The PDK used here is ASAP7 with modified .lib files: the timing, capacitance and power values were changed, while the .lef, .gds and wire RC files are unchanged. All results below are for the modified .lib, and differ from what the original PDK gives.

[config.mk]
export PLATFORM = asap7
export DESIGN_NAME = param_bank
export DESIGN_NICKNAME = d
export VERILOG_FILES = /design/src/rtl/param_bank_pkg.sv /design/src/rtl/param_bank_sat_add.sv /design/src/rtl/param_bank.sv
export SDC_FILE = /design/constraint.sdc
export NUM_CORES = 1
export LEC_CHECK = 0
export BUFFER_PORTS_ARGS = -buffer_cell BUFx4_ASAP7_75t_R
export CELL_PAD_IN_SITES_DETAIL_PLACEMENT = 1
export CELL_PAD_IN_SITES_GLOBAL_PLACEMENT = 2
export CORE_MARGIN = 1.5
export CORE_UTILIZATION = 32
export CORNER = TC
export DETAILED_ROUTE_END_ITERATION = 7
export GPL_ROUTABILITY_DRIVEN = 0
export GPL_TIMING_DRIVEN = 1
export HOLD_SLACK_MARGIN = 5.0
export PLACE_DENSITY = 0.79
export SLEW_MARGIN = 5
export SYNTH_ARGS = -nofsm -noshare
export SYNTH_HDL_FRONTEND = slang
export SYNTH_HIERARCHICAL = 1
export SYNTH_MINIMUM_KEEP_SIZE = 0
export SYNTH_SLANG_ARGS = --single-unit
export TC_NLDM_LIB_FILES = /design/modified/asap7sc7p5t_AO_RVT_TT_nldm_211120.lib /design/modified/asap7sc7p5t_INVBUF_RVT_TT_nldm_220122.lib /design/modified/asap7sc7p5t_OA_RVT_TT_nldm_211120.lib /design/modified/asap7sc7p5t_SIMPLE_RVT_TT_nldm_211120.lib /design/modified/asap7sc7p5t_SEQ_RVT_TT_nldm_220123.lib
[constraint.sdc]
# times in ps, capacitances in fF
create_clock -name clk -period 640 [get_ports clk]
set_input_delay 128 -clock clk [delete_from_list [all_inputs] [get_ports clk]]
set_output_delay 128 -clock clk [all_outputs]
set_load 1 [all_outputs]
[src/rtl/param_bank_pkg.sv]
// rtl/param_bank_pkg.sv - shared FSM encoding and default geometry for param_bank
package param_bank_pkg;

  typedef enum logic {
    ST_IDLE = 1'b0,
    ST_INIT = 1'b1
  } state_t;

  localparam int DEF_WIDTH = 16;
  localparam int DEF_FRAC  = 12;
  localparam int DEF_DEPTH = 4;

  // -1.0 in Q4.12
  localparam logic [DEF_WIDTH-1:0] DEF_INIT_VAL = 16'hF000;

endpackage

[src/rtl/param_bank_sat_add.sv]
// rtl/param_bank_sat_add.sv - signed adder; saturates with PARAM_BANK_SAT_EN, wraps otherwise
module sat_add
  import param_bank_pkg::*;
#(
  parameter int WIDTH = DEF_WIDTH
) (
  input  logic [WIDTH-1:0] i_a,
  input  logic [WIDTH-1:0] i_b,
  output logic [WIDTH-1:0] o_sum,
  output logic             o_ovf
);

  logic [WIDTH:0] w_sum;

  // One guard bit: overflow iff the guard and the result sign disagree
  assign w_sum = {i_a[WIDTH-1], i_a} + {i_b[WIDTH-1], i_b};
  assign o_ovf = w_sum[WIDTH] ^ w_sum[WIDTH-1];

`ifdef PARAM_BANK_SAT_EN
  always_comb begin
    o_sum = w_sum[WIDTH-1:0];
    if (o_ovf) begin
      o_sum = w_sum[WIDTH] ? {1'b1, {(WIDTH-1){1'b0}}} : {1'b0, {(WIDTH-1){1'b1}}};
    end
  end
`else
  assign o_sum = w_sum[WIDTH-1:0];
`endif

endmodule

[src/rtl/param_bank.sv]
// rtl/param_bank.sv - signed parameter store with init sweep and delta updates; PARAM_BANK_SAT_EN selects saturation
module param_bank
  import param_bank_pkg::*;
#(
  parameter int               WIDTH    = DEF_WIDTH,
  parameter int               FRAC     = DEF_FRAC,
  parameter int               DEPTH    = DEF_DEPTH,
  parameter logic [WIDTH-1:0] INIT_VAL = DEF_INIT_VAL
) (
  input  logic                       clk,
  input  logic                       reset,
  input  logic                       init_start,
  input  logic                       upd_valid,
  output logic                       upd_ready,
  input  logic [$clog2(DEPTH)-1:0]   upd_addr,
  input  logic [WIDTH-1:0]           upd_delta,
  input  logic [$clog2(DEPTH)-1:0]   rd_addr,
  output logic [WIDTH-1:0]           rd_data,
  output logic [DEPTH*WIDTH-1:0]     params_flat,
  output logic                       busy,
  output logic                       sat_flag
);

  localparam int AW = $clog2(DEPTH);
  localparam logic [AW-1:0] LAST_IDX = AW'(DEPTH - 1);
  localparam int unused_frac = FRAC;

  state_t           r_state;
  logic [AW-1:0]    r_idx;
  logic [WIDTH-1:0] r_entries [DEPTH];
  logic [WIDTH-1:0] r_rd_data;

  logic [WIDTH-1:0] w_sum;
  logic             w_ovf;
  logic             w_upd_acc;

  assign upd_ready = (r_state == ST_IDLE) && !init_start;
  assign w_upd_acc = upd_valid && upd_ready;
  assign busy      = (r_state == ST_INIT);
  assign rd_data   = r_rd_data;

  for (genvar g = 0; g < DEPTH; g++) begin : g_flat
    assign params_flat[g*WIDTH +: WIDTH] = r_entries[g];
  end

  sat_add #(
    .WIDTH (WIDTH)
  ) u_sat_add (
    .i_a   (r_entries[upd_addr]),
    .i_b   (upd_delta),
    .o_sum (w_sum),
    .o_ovf (w_ovf)
  );

  always_ff @(posedge clk) begin
    if (!reset) begin
      r_state   <= ST_IDLE;
      r_idx     <= '0;
      r_rd_data <= '0;
      for (int i = 0; i < DEPTH; i++) begin
        r_entries[i] <= '0;
      end
    end else begin
      r_rd_data <= r_entries[rd_addr];
      case (r_state)
        ST_IDLE: begin
          if (init_start) begin
            r_state <= ST_INIT;
            r_idx   <= '0;
          end else if (w_upd_acc) begin
            r_entries[upd_addr] <= w_sum;
          end
        end
        ST_INIT: begin
          // A repeated request rewinds the sweep without writing this cycle
          if (init_start) begin
            r_idx <= '0;
          end else begin
            r_entries[r_idx] <= INIT_VAL;
            r_idx            <= r_idx + 1'b1;
            if (r_idx == LAST_IDX) begin
              r_state <= ST_IDLE;
              r_idx   <= '0;
            end
          end
        end
        default: begin
          r_state <= ST_IDLE;
          r_idx   <= '0;
        end
      endcase
    end
  end

`ifdef PARAM_BANK_SAT_EN
  logic r_sat_flag;

  always_ff @(posedge clk) begin
    if (!reset) begin
      r_sat_flag <= 1'b0;
    end else if (init_start) begin
      r_sat_flag <= 1'b0;
    end else if (w_upd_acc && w_ovf) begin
      r_sat_flag <= 1'b1;
    end
  end

  assign sat_flag = r_sat_flag;
`else
  logic w_unused_ovf;
  assign w_unused_ovf = w_ovf;
  assign sat_flag     = 1'b0;
`endif

endmodule

[asap7_excerpts/config.mk]
# From asap7/config.mk (excerpt)
# The design's config.mk overrides what is set with ?=.
export DONT_USE_CELLS          = *x1p*_ASAP7* *xp*_ASAP7*
export DONT_USE_CELLS          += SDF* ICG*
export IO_PLACER_H             ?= M4
export IO_PLACER_V             ?= M5
export MIN_ROUTING_LAYER       ?= M2
export MIN_CLK_ROUTING_LAYER   ?= M4
export MAX_ROUTING_LAYER       ?= M7
[asap7_excerpts/tech.lef]
# From asap7/lef/asap7_tech_1x_201209.lef (excerpt)
LAYER M1
  TYPE ROUTING ;
  DIRECTION VERTICAL ;
  PITCH 0.036 ;
  WIDTH 0.018 ;
END M1
LAYER M2
  TYPE ROUTING ;
  DIRECTION HORIZONTAL ;
  WIDTH 0.018 ;
  PITCH 0.045 0.036 ;
END M2
LAYER M3
  TYPE ROUTING ;
  DIRECTION VERTICAL ;
  PITCH 0.036 ;
  WIDTH 0.018 ;
END M3
LAYER M4
  TYPE ROUTING ;
  DIRECTION HORIZONTAL ;
  PITCH 0.048 ;
  WIDTH 0.024 ;
END M4
LAYER M5
  TYPE ROUTING ;
  DIRECTION VERTICAL ;
  PITCH 0.048 ;
  WIDTH 0.024 ;
END M5
LAYER M6
  TYPE ROUTING ;
  DIRECTION HORIZONTAL ;
  PITCH 0.064 ;
  WIDTH 0.032 ;
END M6
LAYER M7
  TYPE ROUTING ;
  DIRECTION VERTICAL ;
  PITCH 0.064 ;
  WIDTH 0.032 ;
  TYPE ROUTING ;
  DIRECTION VERTICAL ;
END M7
# From asap7/lef/asap7sc7p5t_28_R_1x_220121a.lef (excerpt)
SITE asap7sc7p5t
  CLASS CORE ;
  SIZE 0.054 BY 0.270 ;
END asap7sc7p5t
[asap7_excerpts/setRC.tcl]
# From asap7/setRC.tcl (excerpt)
# Resistance in kohm and capacitance in fF, per um of wire. Final timing uses extracted values instead.
set_layer_rc -layer M2 -resistance 4.62311E-02 -capacitance 1.84542E-01
set_layer_rc -layer M3 -resistance 3.63251E-02 -capacitance 1.53955E-01
set_layer_rc -layer M4 -resistance 2.03083E-02 -capacitance 1.89434E-01
set_layer_rc -layer M5 -resistance 1.93005E-02 -capacitance 1.71593E-01
set_layer_rc -layer M6 -resistance 1.18619E-02 -capacitance 1.76146E-01
set_layer_rc -layer M7 -resistance 1.25311E-02 -capacitance 1.47030E-01
set_wire_rc -signal -resistance 3.23151E-02 -capacitance 1.73323E-01
set_wire_rc -clock -resistance 5.13971E-02 -capacitance 1.44549E-01
[asap7_excerpts/modified/cells.lib]
/* modified .lib: these are not the original PDK's values */
/* Excerpt of the modified library that the flow read. It holds, for a selection of cell families,
   the type with the most instances after synthesis of the first run. It also covers part of the
   worst setup path after layout of the first run. Some of that path's arcs have their delay table,
   with only the index points near the path's slews and loads. Of an arc's conditions, only those
   that set its delay on the path are kept. The other tables are samples, cut to their first index
   points. All files have the units and conditions of the first. Everything else is left out. */
/* /design/modified/asap7sc7p5t_AO_RVT_TT_nldm_211120.lib (modified) */
library (asap7sc7p5t_AO_RVT_TT_nldm_211120) {
  delay_model : table_lookup;
  capacitive_load_unit (1,ff);
  leakage_power_unit : "1pW";
  time_unit : "1ps";
  voltage_unit : "1V";
  nom_voltage : 0.7;
  lu_table_template (delay_template_7x7_x1) {
    variable_1 : input_net_transition;
    variable_2 : total_output_net_capacitance;
  }
  power_lut_template (power_template_7x7_x1) {
    variable_1 : input_transition_time;
    variable_2 : total_output_net_capacitance;
  }
  cell (AO21x1_ASAP7_75t_R) {
    area : 0.08748;
    leakage_power () {
      value : 342.159;
    }
    pin (Y) {
      direction : output;
      function : "(A1 * A2) + (B)";
      timing () {
        related_pin : "B";
        timing_sense : positive_unate;
        timing_type : combinational;
        when : "(!A1 * A2)";
        cell_fall (delay_template_7x7_x1) {
          index_1 ("10, 20");
          index_2 ("2.88, 5.76");
          values ( \
            "41.6116, 54.87", \
            "45.1015, 58.3698" \
          );
        }
      }
      internal_power () {
        related_pin : "B";
        when : "(!A1 * !A2)";
        rise_power (power_template_7x7_x1) {
          index_1 ("5, 10, 20");
          index_2 ("0.72, 1.44");
          values ( \
            "0.109158, 0.113536", \
            "0.104665, 0.108796", \
            "0.100263, 0.103744" \
          );
        }
      }
    }
    pin (A1) {
      direction : input;
      capacitance : 0.556025;
    }
    pin (A2) {
      direction : input;
      capacitance : 0.57002;
    }
    pin (B) {
      direction : input;
      capacitance : 0.570737;
    }
  }
}
/* /design/modified/asap7sc7p5t_INVBUF_RVT_TT_nldm_220122.lib (modified) */
library (asap7sc7p5t_INVBUF_RVT_TT_nldm_211120) {
  lu_table_template (delay_template_7x7_x1) {
    variable_1 : input_net_transition;
    variable_2 : total_output_net_capacitance;
  }
  cell (BUFx2_ASAP7_75t_R) {
    area : 0.0729;
    leakage_power () {
      value : 362.893;
    }
    pin (Y) {
      direction : output;
      function : "A";
    }
    pin (A) {
      direction : input;
      capacitance : 0.454137;
    }
  }
  cell (BUFx3_ASAP7_75t_R) {
    area : 0.08748;
    pin (Y) {
      direction : output;
      function : "A";
      timing () {
        related_pin : "A";
        timing_sense : positive_unate;
        timing_type : combinational;
        cell_rise (delay_template_7x7_x1) {
          index_1 ("20, 40");
          index_2 ("1.44, 2.88, 5.76, 11.52");
          values ( \
            "23.8672, 26.6416, 31.5444, 40.6706", \
            "29.9837, 32.8407, 37.8255, 47.0668" \
          );
        }
      }
    }
    pin (A) {
      direction : input;
      capacitance : 0.535152;
    }
  }
  cell (INVx1_ASAP7_75t_R) {
    area : 0.04374;
    leakage_power () {
      value : 100.271;
    }
    pin (Y) {
      direction : output;
      function : "!A";
      timing () {
        related_pin : "A";
        timing_sense : negative_unate;
        timing_type : combinational;
        cell_rise (delay_template_7x7_x1) {
          index_1 ("5, 10");
          index_2 ("0.72, 1.44");
          values ( \
            "8.77208, 12.4984", \
            "11.0482, 14.7522" \
          );
        }
      }
    }
    pin (A) {
      direction : input;
      capacitance : 0.564134;
    }
  }
}
/* /design/modified/asap7sc7p5t_OA_RVT_TT_nldm_211120.lib (modified) */
library (asap7sc7p5t_OA_RVT_TT_nldm_211120) {
  lu_table_template (delay_template_7x7_x1) {
    variable_1 : input_net_transition;
    variable_2 : total_output_net_capacitance;
  }
  power_lut_template (power_template_7x7_x1) {
    variable_1 : input_transition_time;
    variable_2 : total_output_net_capacitance;
  }
  cell (OA211x2_ASAP7_75t_R) {
    area : 0.11664;
    leakage_power () {
      value : 301.047;
    }
    pin (Y) {
      direction : output;
      function : "(A1 * B * C) + (A2 * B * C)";
      internal_power () {
        related_pin : "C";
        when : "(!A1 * A2 * B)";
        rise_power (power_template_7x7_x1) {
          index_1 ("5, 10, 20");
          index_2 ("1.44, 2.88, 5.76");
          values ( \
            "0.162381, 0.167715, 0.17453", \
            "0.160681, 0.166135, 0.173417", \
            "0.159469, 0.164505, 0.17135" \
          );
        }
      }
    }
    pin (A1) {
      direction : input;
      capacitance : 0.492973;
    }
    pin (A2) {
      direction : input;
      capacitance : 0.522077;
    }
    pin (B) {
      direction : input;
      capacitance : 0.39775;
    }
    pin (C) {
      direction : input;
      capacitance : 0.408499;
    }
  }
  cell (OAI21x1_ASAP7_75t_R) {
    area : 0.11664;
    pin (Y) {
      direction : output;
      function : "(!A1 * !A2) + (!B)";
      timing () {
        related_pin : "B";
        timing_sense : negative_unate;
        timing_type : combinational;
        when : "(!A1 * A2)";
        cell_fall (delay_template_7x7_x1) {
          index_1 ("10, 20, 40");
          index_2 ("0.72, 1.44");
          values ( \
            "10.1099, 12.239", \
            "12.7905, 15.4565", \
            "16.4579, 20.0268" \
          );
        }
      }
    }
    pin (A1) {
      direction : input;
      capacitance : 1.12352;
    }
    pin (A2) {
      direction : input;
      capacitance : 0.962022;
    }
    pin (B) {
      direction : input;
      capacitance : 1.2632;
    }
  }
}
/* /design/modified/asap7sc7p5t_SIMPLE_RVT_TT_nldm_211120.lib (modified) */
library (asap7sc7p5t_SIMPLE_RVT_TT_nldm_211120) {
  lu_table_template (delay_template_7x7_x1) {
    variable_1 : input_net_transition;
    variable_2 : total_output_net_capacitance;
  }
  cell (AND2x2_ASAP7_75t_R) {
    area : 0.08748;
    leakage_power () {
      value : 229.173;
    }
    pin (Y) {
      direction : output;
      function : "(A * B)";
    }
    pin (A) {
      direction : input;
      capacitance : 0.362494;
    }
    pin (B) {
      direction : input;
      capacitance : 0.394741;
    }
  }
  cell (AND3x1_ASAP7_75t_R) {
    area : 0.08748;
    pin (Y) {
      direction : output;
      function : "(A * B * C)";
      timing () {
        related_pin : "C";
        timing_sense : positive_unate;
        timing_type : combinational;
        cell_rise (delay_template_7x7_x1) {
          index_1 ("10, 20, 40");
          index_2 ("0.72, 1.44");
          values ( \
            "33.7553, 38.9571", \
            "36.1898, 41.3779", \
            "40.2234, 45.5389" \
          );
        }
      }
    }
    pin (A) {
      direction : input;
      capacitance : 0.442316;
    }
    pin (B) {
      direction : input;
      capacitance : 0.414761;
    }
    pin (C) {
      direction : input;
      capacitance : 0.414217;
    }
  }
  cell (MAJx2_ASAP7_75t_R) {
    area : 0.13122;
    leakage_power () {
      value : 287.096;
    }
    pin (Y) {
      direction : output;
      function : "(A * B) + (A * C) + (B * C)";
      timing () {
        related_pin : "A";
        timing_sense : positive_unate;
        timing_type : combinational;
        cell_rise (delay_template_7x7_x1) {
          index_1 ("5, 10");
          index_2 ("1.44, 2.88");
          values ( \
            "28.5665, 33.6356", \
            "30.5111, 35.57" \
          );
        }
      }
    }
    pin (A) {
      direction : input;
      capacitance : 0.627499;
    }
    pin (B) {
      direction : input;
      capacitance : 1.1841;
    }
    pin (C) {
      direction : input;
      capacitance : 1.00696;
    }
  }
  cell (NAND2x1_ASAP7_75t_R) {
    area : 0.08748;
    leakage_power () {
      value : 209.842;
    }
    pin (Y) {
      direction : output;
      function : "(!A) + (!B)";
      timing () {
        related_pin : "B";
        timing_sense : negative_unate;
        timing_type : combinational;
        cell_fall (delay_template_7x7_x1) {
          index_1 ("10, 20, 40");
          index_2 ("0.72, 1.44, 2.88");
          values ( \
            "7.81798, 9.86352, 13.8379", \
            "9.80717, 12.5844, 17.0359", \
            "12.3876, 16.2232, 22.2404" \
          );
        }
      }
    }
    pin (A) {
      direction : input;
      capacitance : 0.851557;
    }
    pin (B) {
      direction : input;
      capacitance : 0.851685;
    }
  }
  cell (NOR2x1_ASAP7_75t_R) {
    area : 0.08748;
    leakage_power () {
      value : 123.915;
    }
    pin (Y) {
      direction : output;
      function : "(!A * !B)";
      timing () {
        related_pin : "A";
        timing_sense : negative_unate;
        timing_type : combinational;
        cell_rise (delay_template_7x7_x1) {
          index_1 ("5, 10, 20");
          index_2 ("0.72, 1.44, 2.88");
          values ( \
            "7.21701, 9.39869, 13.6966", \
            "8.38622, 10.5851, 14.9054", \
            "10.2426, 12.6894, 17.0329" \
          );
        }
      }
    }
    pin (A) {
      direction : input;
      capacitance : 0.801088;
    }
    pin (B) {
      direction : input;
      capacitance : 0.813744;
    }
  }
  cell (OR3x1_ASAP7_75t_R) {
    area : 0.08748;
    leakage_power () {
      value : 233.136;
    }
    pin (Y) {
      direction : output;
      function : "(A) + (B) + (C)";
      timing () {
        related_pin : "A";
        timing_sense : positive_unate;
        timing_type : combinational;
        cell_rise (delay_template_7x7_x1) {
          index_1 ("5, 10, 20");
          index_2 ("0.72, 1.44");
          values ( \
            "13.3047, 16.365", \
            "14.9804, 18.0349", \
            "17.8554, 20.9173" \
          );
        }
      }
    }
    pin (A) {
      direction : input;
      capacitance : 0.455462;
    }
    pin (B) {
      direction : input;
      capacitance : 0.425858;
    }
    pin (C) {
      direction : input;
      capacitance : 0.426078;
    }
  }
  cell (TIELOx1_ASAP7_75t_R) {
    area : 0.04374;
    leakage_power () {
      value : 2.96351;
    }
    pin (L) {
      direction : output;
      function : "0";
    }
  }
  cell (XNOR2x1_ASAP7_75t_R) {
    area : 0.17496;
    pin (Y) {
      direction : output;
      function : "(A * B) + (!A * !B)";
      timing () {
        related_pin : "B";
        timing_sense : negative_unate;
        timing_type : combinational;
        when : "!A";
        cell_rise (delay_template_7x7_x1) {
          index_1 ("5, 10, 20");
          index_2 ("0.72, 1.44");
          values ( \
            "8.30184, 10.6905", \
            "9.4323, 11.8312", \
            "11.458, 14.0209" \
          );
        }
      }
    }
    pin (A) {
      direction : input;
      capacitance : 1.18526;
    }
    pin (B) {
      direction : input;
      capacitance : 1.18275;
    }
  }
  cell (XOR2x2_ASAP7_75t_R) {
    area : 0.16038;
    leakage_power () {
      value : 588.666;
    }
    pin (Y) {
      direction : output;
      function : "(A * !B) + (!A * B)";
    }
    pin (A) {
      direction : input;
      capacitance : 0.718253;
    }
    pin (B) {
      direction : input;
      capacitance : 0.758184;
    }
  }
}
/* /design/modified/asap7sc7p5t_SEQ_RVT_TT_nldm_220123.lib (modified) */
library (asap7sc7p5t_SEQ_RVT_TT_nldm_220123) {
  lu_table_template (delay_template_7x7) {
    variable_1 : input_net_transition;
    variable_2 : total_output_net_capacitance;
  }
  power_lut_template (passive_power_template_7x1) {
    variable_1 : input_transition_time;
  }
  cell (DFFHQNx1_ASAP7_75t_R) {
    area : 0.2916;
    leakage_power () {
      value : 323.929;
    }
    pin (QN) {
      direction : output;
      function : "IQN";
      timing () {
        related_pin : "CLK";
        timing_sense : non_unate;
        timing_type : rising_edge;
        cell_rise (delay_template_7x7) {
          index_1 ("5, 10, 20");
          index_2 ("0.72, 1.44");
          values ( \
            "55.7939, 61.5926", \
            "57.8474, 63.6527", \
            "61.7248, 67.5318" \
          );
        }
      }
    }
    pin (CLK) {
      direction : input;
      capacitance : 0.417768;
      internal_power () {
        when : "(!D * !QN)";
        fall_power (passive_power_template_7x1) {
          index_1 ("5, 10, 20");
          values ( \
            "0.413163, 0.410692, 0.406444" \
          );
        }
      }
    }
    pin (D) {
      direction : input;
      capacitance : 0.491763;
    }
    ff (IQN,IQNN) {
      clocked_on : "CLK";
      next_state : "!D";
    }
  }
}
(results with the modified .lib)
Cells and area after synthesis of the first run, for the excerpt's cell types.
Instances and area: AO21x1 (number 91, area of all instances 7.961 sq um); INVx1 (number 90, area of all instances 3.937 sq um); DFFHQNx1 (number 83, area of all instances 24.203 sq um); AND2x2 (number 68, area of all instances 5.949 sq um); NAND2x1 (number 62, area of all instances 5.424 sq um); OA211x2 (number 52, area of all instances 6.065 sq um); AND3x1 (number 50, area of all instances 4.374 sq um); BUFx2 (number 30, area of all instances 2.187 sq um); NOR2x1 (number 21, area of all instances 1.837 sq um); XOR2x2 (number 19, area of all instances 3.047 sq um); MAJx2 (number 11, area of all instances 1.443 sq um); BUFx3 (number 9, area of all instances 0.787 sq um); OR3x1 (number 5, area of all instances 0.437 sq um); OAI21x1 (number 3, area of all instances 0.350 sq um); XNOR2x1 (number 1, area of all instances 0.175 sq um); TIELOx1 (number 1, area of all instances 0.044 sq um); types not in the excerpt (23) (number 81, area of all instances 10.089 sq um); all cells (number 677, area of all instances 78.309 sq um).

Worst setup path after layout of the first run, arc by arc. Extracted parasitics: loads include the wires, and delays are computed at the effective capacitance, not at the whole load.

Path type: input port to flip-flop. Arrival at the input port: 128.0 ps.

Arc by arc: BUFx4 (arc A->Y, edges rise->rise, input wire delay 0.0 ps, input transition 0.1 ps, load 7.23 fF, arc delay 31.3 ps, output arrival 159.3 ps); BUFx3 (arc A->Y, edges rise->rise, input wire delay 2.5 ps, input transition 29.2 ps, load 8.22 fF, arc delay 37.8 ps, output arrival 199.7 ps); BUFx3 (arc A->Y, edges rise->rise, input wire delay 1.0 ps, input transition 34.8 ps, load 4.32 fF, arc delay 33.4 ps, output arrival 234.2 ps); NAND2x1 (arc B->Y, edges rise->fall, input wire delay 0.8 ps, input transition 21.2 ps, load 0.50 fF, arc delay 9.1 ps, output arrival 244.0 ps); OA211x2 (arc B->Y, edges fall->fall, input wire delay 0.0 ps, input transition 10.4 ps, load 1.25 fF, arc delay 37.5 ps, output arrival 281.6 ps); AO21x1 (arc B->Y, edges fall->fall, input wire delay 0.2 ps, input transition 15.1 ps, load 4.05 fF, arc delay 48.3 ps, output arrival 330.0 ps); XOR2x2 (arc A->Y, edges fall->rise, input wire delay 0.9 ps, input transition 46.3 ps, load 2.19 fF, arc delay 37.2 ps, output arrival 368.1 ps); AND2x2 (arc B->Y, edges rise->rise, input wire delay 0.1 ps, input transition 13.6 ps, load 1.78 fF, arc delay 31.9 ps, output arrival 400.1 ps); AND5x1 (arc E->Y, edges rise->rise, input wire delay 0.2 ps, input transition 18.5 ps, load 1.42 fF, arc delay 62.8 ps, output arrival 463.1 ps); OAI21x1 (arc B->Y, edges rise->fall, input wire delay 0.1 ps, input transition 30.7 ps, load 0.56 fF, arc delay 14.0 ps, output arrival 477.2 ps); AND2x2 (arc A->Y, edges fall->fall, input wire delay 0.0 ps, input transition 14.5 ps, load 1.32 fF, arc delay 32.1 ps, output arrival 509.4 ps); XNOR2x1 (arc B->Y, edges fall->rise, input wire delay 0.1 ps, input transition 13.5 ps, load 0.65 fF, arc delay 9.9 ps, output arrival 519.4 ps); AO21x1 (arc A2->Y, edges rise->rise, input wire delay 0.0 ps, input transition 12.0 ps, load 0.47 fF, arc delay 24.3 ps, output arrival 543.8 ps); AND2x2 (arc B->Y, edges rise->rise, input wire delay 0.0 ps, input transition 12.4 ps, load 3.27 fF, arc delay 36.2 ps, output arrival 580.1 ps); AND3x1 (arc C->Y, edges rise->rise, input wire delay 0.7 ps, input transition 28.6 ps, load 0.82 fF, arc delay 38.6 ps, output arrival 619.4 ps); AO21x1 (arc B->Y, edges rise->rise, input wire delay 0.1 ps, input transition 20.0 ps, load 0.59 fF, arc delay 24.5 ps, output arrival 644.1 ps).

Data arrival time: 644.1 ps. Data required time: 700.5 ps. Setup slack: 56.4 ps.

(results with the modified .lib)
==> results of run 1 <==
-- worst max path at each step --
stage / from / to / cells past startpoint
floorplan: upd_addr[1] / r_entries[1][15]$_SDFFCE_PN0P_ / 16
global placement: upd_addr[1] / r_entries[2][14]$_SDFFCE_PN0P_ / 17
detailed placement: upd_addr[1] / r_entries[2][15]$_SDFFCE_PN0P_ / 16
CTS: upd_addr[1] / r_entries[1][14]$_SDFFCE_PN0P_ / 17
global route: upd_addr[1] / r_entries[1][14]$_SDFFCE_PN0P_ / 17
finish: upd_addr[1] / r_entries[2][12]$_SDFFCE_PN0P_ / 16
-- stage by stage --
stage	TNS [ps]	total power [mW]	utilization
final	0	0.298	0.397
after CTS	0	0.298	0.397
after global routing	0	0.308	0.397
after detailed placement	-236	0.216	0.389
after floorplan	0	0.187	-
after global placement	-164	0.215	0.389
-- sequential cells by signal, indices dropped and copies added, names as in the netlist --
signal	count
r_entries	64
rd_data	16
r_idx	2
busy	1
-- power by group --
group | internal, mW | switching, mW
clock | 0.0289 | 0.0570
combinational | 0.0485 | 0.0444
sequential | 0.115 | 0.00368
total | 0.192 | 0.105
-- final cells by class --
class / instances / share of cell area
multi-input cells: 458 / 0.486
flip-flops and latches: 83 / 0.254
repair buffers: 157 / 0.164
inverters: 91 / 0.0427
well taps: 114 / 0.0349
clock buffers: 9 / 0.00964
clock inverters: 7 / 0.00872
tie cells: 1 / 0.000459
-- layout by cell type, fill, tap and decap left out, drive strengths merged, types with 2 or more instances in the layout --
cell    instances
XOR2           20
AOI21           3
AND2           69
OR3             5
AO32           13
OR2             3
AO21           94
FA              2
AND3           50
NOR2           21
INV            97
NAND2          64
MAJ            11
DFFHQN         83
BUF           166
OAI21           3
OA211          52
AOI211          2
XNOR2           7
AO221           3
OA21           28
AND4            2
-- metal layers --
layer | vias up | track usage | part of all wire
M6 | 0 | 0 | 0
M1 | 2505 | - | -
M2 | 3607 | 0.200 | 0.44
M7 | - | 0 | 0
M3 | 348 | 0.155 | 0.45
M5 | 0 | 0.0221 | 0.035
M4 | 82 | 0.0194 | 0.076
-- worst max-delay path, cell delays in order --
cell,delay [ps]
BUFx4,31
BUFx3,38
BUFx3,33
NAND2x1,9
OA211x2,38
AO21x1,48
XOR2x2,37
AND2x2,32
AND5x1,63
OAI21x1,14
AND2x2,32
XNOR2x1,10
AO21x1,24
AND2x2,36
AND3x1,39
AO21x1,25
==> summary.txt, run 1 <==
status = finished, final reports clean
TritonCTS clock tree = built
Avg WL per Cell = 2.56 um
cells on worst reg2reg path = 14
unrepaired setup endpoints after global routing = no
Hold Crit Class = primary input to flip-flop
drt total wl = 2350 um
synthesized area = 78.1 um^2
Nets = 827
crit end category = flip-flop
later-pin clock latency in the skew report = 77 ps
min Tclk post-route = 584 ps
number of global-route vias before repair = 6246
total grt overflow = 0
Hold Buf Count CTS = 0
final instance area = 95.3 um^2
wl on M2 = 1030 um
Hold Vio Cnt, Final = 0
WHS Endpoint = busy$_SDFF_PN0_
Initial Util = 0.325
Leak = 213 nW
PwrDens = 3120 mW/mm^2
Reg clk slew, reported paths = 30 ps
RR Startpoint = r_entries[2][11]$_SDFFCE_PN0P_
register area = 24.2 um^2
CTS H-tree lvls = 3
Syn Inst Count = 676
Via-to-Cell Ratio = 7.11
CP Data Arrival Time = 644 ps
Avg Cell Area, Syn = 0.116 um^2
chip width = 18.6 um
pre-CTS setup slack = -24.3 ps
syn_nets = 702
Max Cap Viol = 0
Worst Min Path Start = reset
Die H = 18.6 um
FF-to-FF setup slack = 83 ps
vias = 6542
share of cells above drive strength 1 = 0.460
count of clock tree sinks = 83
M4 routed WL = 178 um
Final WS setup = 56.4 ps
WHS Path Cells = 2
Cell Rows = 57
fillcell total = 1545
area delta synth->final = 21.9%
CP max FO = 10
Fmax = 1710 MHz
period utilization = 0.912
Remaining DRCs = 0
CTS resizes = 0
Clock Tree Root = BUFx4
Hold WS = 79.2 ps
Area after DPL = 93.5 um^2
Placed Cells = 904
area of the multi-input gates = 46.3 um^2
first-pass GRT wire length = 3540 um
Reg-to-Reg End = r_entries[1][15]$_SDFFCE_PN0P_
Overall Global Routing Usage = 0.0812
Clock Skews = 5.97 ps
Slew @ Worst Pin = 228 ps
Post-DRT Antenna Nets = 0
Top Ports = 107
M3 routed WL = 1060 um
Antenna diodes = 0
DR pass1 iterations = 4
Slew Limit Headroom = 0.287
PortBufs = 105
synth warn = 33
non-filler cells, final = 920
pin count of the biggest net entering global routing = 65
hpwl dp = 1830 um
Max clock buf depth = 2
setup violators final = 0
DRT iter0 DRCs = 188
critical path launch point type = primary input
Max rail drop VDD = 0.000831 V
cts bufs inserted = 9
die area = 347 um^2
CP Data Required Time = 700 ps
Setup Fix Bufs, Post-CTS = 0
core area = 240 um^2
Setup CP Type = primary input to flip-flop
Pins Over Slew Limit = 0
Note: power is estimated with default switching activity, not from simulation.
==> run 2, diff against run 1 <==
Settings changed: CORE_UTILIZATION 32 to 33, PLACE_DENSITY 0.79 to not set, PLACE_DENSITY_LB_ADDON set to 0.1, SYNTH_HIERARCHICAL 1 to not set, SYNTH_MINIMUM_KEEP_SIZE 0 to not set.
(results with the modified .lib)
==> run 2 against run 1 <==
Effect of this change: first-iteration DRC count down 29%; final cell count down 5.9%; power down 0.79%; sequential share of layout area up 0.81 points; routed wire length up 1.1%; area after synthesis up 0.69%; clock power down 7.5%; count of clock-buffer cells in the layout up 1.
==> summary.txt, run 2 <==
Antenna diodes = 0
unrepaired setup endpoints after global routing = no
Seq/Total Area, Yosys = 0.308
chip width = 18.4 um
Synth top area share = 0.308
Synth async-reset ratio = 0
synthesized area = 78.7 um^2
setup tns final = 0 ps
TritonCTS clock tree = built
Area after DPL = 91.0 um^2
min Tclk post-route = 562 ps
Leak = 196 nW
Biggest register = r_entries
share of cells above drive strength 1 = 0.442
Slew @ Worst Pin = 186 ps
crit end category = flip-flop
non-filler cells, final = 866
CP Data Arrival Time = 631 ps
CP max FO = 5
first-pass GRT wire length = 3540 um
vias = 6382
largest cells by area after synthesis = DFFHQNx1, OA211x2, NAND2x1
Avg WL per Cell = 2.75 um
later-pin clock latency in the skew report = 76 ps
most frequent cells in the layout = BUFx4, INVx1, DFFHQNx1
number of global-route vias before repair = 6087
Placed Cells = 850
Final WS setup = 77.8 ps
CP most frequent cell = AO32x1
Max clock buf depth = 2
Post-DRT Antenna Nets = 0
DRT iter0 DRCs = 133
critical path launch point type = primary input
Avg Cell Area, Syn = 0.120 um^2
status = finished, final reports clean
Fmax = 1780 MHz
synth cell count leaders = INVx1, DFFHQNx1, NAND2x1
Nets = 774
syn_nets = 681
slowest CP cell = AO222x2
total power = 0.295 mW
Setup CP Type = primary input to flip-flop
period utilization = 0.878
drt total wl = 2380 um
pin count of the biggest net entering global routing = 65
synth warn = 1
Remaining DRCs = 0
CTS resizes = 0
core area = 233 um^2
cts bufs inserted = 9
PwrDens = 3200 mW/mm^2
main flop type after synthesis = DFFHQNx1
CP peak stage delay = 57 ps
total grt overflow = 0
hpwl dp = 1700 um
pre-CTS setup slack = -1.08 ps
Max Cap Viol = 0
Synth cell types = 38
CP Data Required Time = 709 ps
CTS H-tree lvls = 3
crit path cell chain = BUFx4 -> INVx2 -> OA211x2 -> AO21x2 -> FAx1 -> INVx1 -> AND2x2 -> AO32x1 -> OA31x2 -> AO32x1 -> AO31x2 -> AO21x1 -> XNOR2x2 -> AO222x2
DR pass1 iterations = 4
Hold Crit Class = primary input to flip-flop
Hold Buf Count CTS = 0
Reg clk slew, reported paths = 30 ps
count leader, synth = INVx1
Overall Global Routing Usage = 0.0835
area delta synth->final = 17.3%
Largest register FFs = 64
Clock Tree Root = BUFx4
Hold Vio Cnt, Final = 0
PortBufs = 105
Cell Rows = 56
setup violators final = 0
Max rail drop VDD = 0.000824 V
Clock Skews = 5.34 ps
Via-to-Cell Ratio = 7.37
Syn Inst Count = 656
most common cell after layout, fill and taps aside = BUFx4
Slew Limit Headroom = 0.420
Top Ports = 107
top cell type by total area after synthesis = DFFHQNx1
count of clock tree sinks = 83
final instance area = 92.3 um^2
#FFs+latches synth = 83
die area = 340 um^2
Initial Util = 0.338
Die H = 18.4 um
Pins Over Slew Limit = 0
Setup Fix Bufs, Post-CTS = 0
[run 2: cells by family after synthesis]
logic type	after synthesis	synth area share
DFF	83	0.308
adders and majority gates	10	0.0176
AOI/OAI and AO/OA	204	0.302
other	1	0.000556
buffers and inverters	140	0.102
and+or+nand+nor	193	0.220
xor gates and xnor gates	25	0.0510
[run 2: cell type report]
cell class	count	area (um^2)
Clock buffer	10	0.991
Clock inverter	6	0.379
Fill cell	1496	140
Inverter	93	4.08
Multi-Input combinational cell	432	46.4
Sequential cell	83	24.2
Tap cell	112	3.27
Tie cell	1	0.0437
Timing Repair Buffer	129	12.9
[run 2: worst max-delay path: cells and delay by family]
kind | cells | cell delay (ps)
XOR/XNOR | 1 | 27
buffers and inverters | 3 | 63
AND/OR/NAND/NOR | 1 | 34
adder cells (fa/ha/maj) | 1 | 37
AO/OA/AOI/OAI | 8 | 338
[run 2: routing by layer]
metal / wire [um] / global-route usage
M4: 178 / 0.0224
M6: 0 / 0
M2: 1010 / 0.195
M3: 1130 / 0.167
M7: 0 / 0
M5: 66 / 0.0210
[run 2: path summary, 6_finish.rpt]
kind | start | end | slack, ps | cells after the start
worst min-delay path | init_start | busy$_SDFF_PN0_ | 82 | 2
worst max-delay path | upd_addr[0] | r_entries[0][14]$_SDFFCE_PN0P_ | 78 | 14
worst min register to register | r_idx[1]$_SDFFE_PN0P_ | r_idx[1]$_SDFFE_PN0P_ | 91 | 2
worst max register to register | r_entries[3][1]$_DFFE_PP_ | r_entries[0][14]$_SDFFCE_PN0P_ | 87 | 13
[run 2: per-stage QoR]
| step | util | hold slack [ps] |
|---|---|---|
| 2_1_floorplan | - | 89.1 |
| 3_3_place_gp | 0.391 | 89.3 |
| 3_5_place_dp | 0.391 | 90.0 |
| 4_1_cts | 0.397 | 79.5 |
| 5_1_grt | 0.397 | 76.8 |
| 6_report | 0.397 | 81.5 |
[run 2: report_power, final]
group | internal, mW | switching [mW] | leakage, nW
clock network | 0.0274 | 0.0520 | 3.74
logic | 0.0477 | 0.0487 | 167
registers | 0.115 | 0.00404 | 25.8
total | 0.190 | 0.105 | 196
==> run 3, diff against run 2 <==
Settings changed: CAP_MARGIN set to 15, CORE_MARGIN 1.5 to not set, CTS_BUF_LIST set to BUFx4_ASAP7_75t_R BUFx8_ASAP7_75t_R.
(results with the modified .lib)
==> run 3 against run 2 <==
Effect of this change: worst hold slack lost 0.39 ps; combinational power about the same; power grew 3.5%; clock skew up 0.21 ps; flip-flop and latch count stayed put; register-to-register slack worse by 4 ps; final area hardly changed; final cell count decreased by 0.23%; clock power increased by 13%; utilization hardly changed; highest routed layer unchanged.
==> summary.txt, run 3 (synthesis gave the netlist of run 2 again) <==
Antenna diodes = 0
Top Ports = 107
Max clock buf depth = 2
Area after DPL = 90.7 um^2
setup violators final = 0
pin count of the biggest net entering global routing = 65
count of clock tree sinks = 83
die area = 304 um^2
Fmax = 1770 MHz
cts bufs inserted = 9
FF-to-FF setup slack = 83 ps
Clock Tree Root = BUFx4
Overall Global Routing Usage = 0.0941
Max rail drop VDD = 0.000944 V
total grt overflow = 0
Leak = 196 nW
min Tclk post-route = 566 ps
Remaining DRCs = 0
Worst Min Path Start = init_start
PortBufs = 105
DR pass1 iterations = 3
later-pin clock latency in the skew report = 77 ps
CTS H-tree lvls = 3
Reg clk slew, reported paths = 31 ps
TritonCTS clock tree = built
Slew Limit Headroom = 0.412
CP Data Arrival Time = 639 ps
Biggest register = r_entries
Cell Rows = 56
CP Data Required Time = 713 ps
Slew @ Worst Pin = 188 ps
setup tns final = 0 ps
most common cell after layout, fill and taps aside = BUFx4
Hold Vio Cnt, Final = 0
chip width = 17.4 um
first-pass GRT wire length = 3520 um
Largest register FFs = 64
share of cells above drive strength 1 = 0.440
CP most frequent cell = AO32x1
Via-to-Cell Ratio = 7.52
Max Cap Viol = 0
status = finished, final reports clean
pre-CTS setup slack = -6.67 ps
Setup CP Type = primary input to flip-flop
CP peak stage delay = 57 ps
Reg-to-Reg End = r_entries[0][14]$_SDFFCE_PN0P_
number of global-route vias before repair = 6115
Pins Over Slew Limit = 0
PwrDens = 3310 mW/mm^2
Initial Util = 0.338
area delta synth->final = 17.4%
non-filler cells, final = 864
CP max FO = 5
Nets = 772
RR Startpoint = r_entries[3][1]$_DFFE_PP_
final instance area = 92.4 um^2
core area = 233 um^2
vias = 6496
Final WS setup = 73.6 ps
crit end category = flip-flop
Die H = 17.4 um
Hold Buf Count CTS = 0
most frequent cells in the layout = BUFx4, INVx1, DFFHQNx1
Avg WL per Cell = 2.73 um
unrepaired setup endpoints after global routing = no
CTS resizes = 0
Post-DRT Antenna Nets = 0
WHS Endpoint = busy$_SDFF_PN0_
cells on worst reg2reg path = 13
crit path cell chain = BUFx4 -> INVx2 -> OA211x2 -> AO21x2 -> FAx1 -> INVx1 -> AND2x2 -> AO32x1 -> OA31x2 -> AO32x1 -> AO31x2 -> AO21x1 -> XNOR2x2 -> AO222x2
Setup Fix Bufs, Post-CTS = 0
Final Util = 0.397
drt total wl = 2360 um
slowest CP cell = AO222x2
DRT iter0 DRCs = 127
critical path launch point type = primary input
period utilization = 0.885
Clock Skews = 5.55 ps
Hold Crit Class = primary input to flip-flop
hpwl dp = 1680 um
Placed Cells = 848
WHS Path Cells = 2
run 3: how the worst max path moves through the flow:
stage	start	end	slack, ps
4_1_cts	upd_addr[0]	r_entries[0][14]$_SDFFCE_PN0P_	77
5_1_grt	upd_addr[1]	r_entries[2][13]$_SDFFCE_PN0P_	62
6_report	upd_addr[0]	r_entries[0][14]$_SDFFCE_PN0P_	74
2_1_floorplan	upd_addr[1]	r_entries[0][14]$_SDFFCE_PN0P_	3
3_3_place_gp	upd_addr[0]	r_entries[0][14]$_SDFFCE_PN0P_	-2
3_5_place_dp	upd_addr[0]	r_entries[0][14]$_SDFFCE_PN0P_	-7
run 3: metrics by stage:
step,hold WS [ps],total power [mW]
after floorplan,89.1,0.197
after global placement,95.3,0.221
after detailed placement,94.2,0.221
after CTS,79.4,0.308
after global routing,74.6,0.317
final,81.1,0.306
run 3: routing by layer:
metal / vias up / routed length [um] / global-route usage
M5: 0 / 50 / 0.0185
M6: 0 / 0 / 0
M4: 60 / 163 / 0.0269
M2: 3669 / 1020 / 0.222
M3: 345 / 1120 / 0.189
M7: - / 0 / 0
M1: 2422 / - / -
run 3: report_power, final:
group          switching, mW  internal (mW)
clock network         0.0518         0.0379
logic                 0.0489         0.0476
registers            0.00409          0.115
total                  0.105          0.201
run 3: area by class of cell:
cell class,instances,area (um^2)
flip-flops and latches,83,24.2
repair buffers,127,12.7
tie cells,1,0.0437
clock inverters,4,0.292
fillers,1504,140
multi-input cells,432,46.4
well taps,112,3.27
clock buffers,12,1.37
inverters,93,4.08
run 3: critical path, delay by kind of cell:
family,cells,cell delay (ps)
simple gates,1,35
fa+ha+maj,1,38
buf+inv,3,64
xor+xnor,1,28
compound gates,8,344
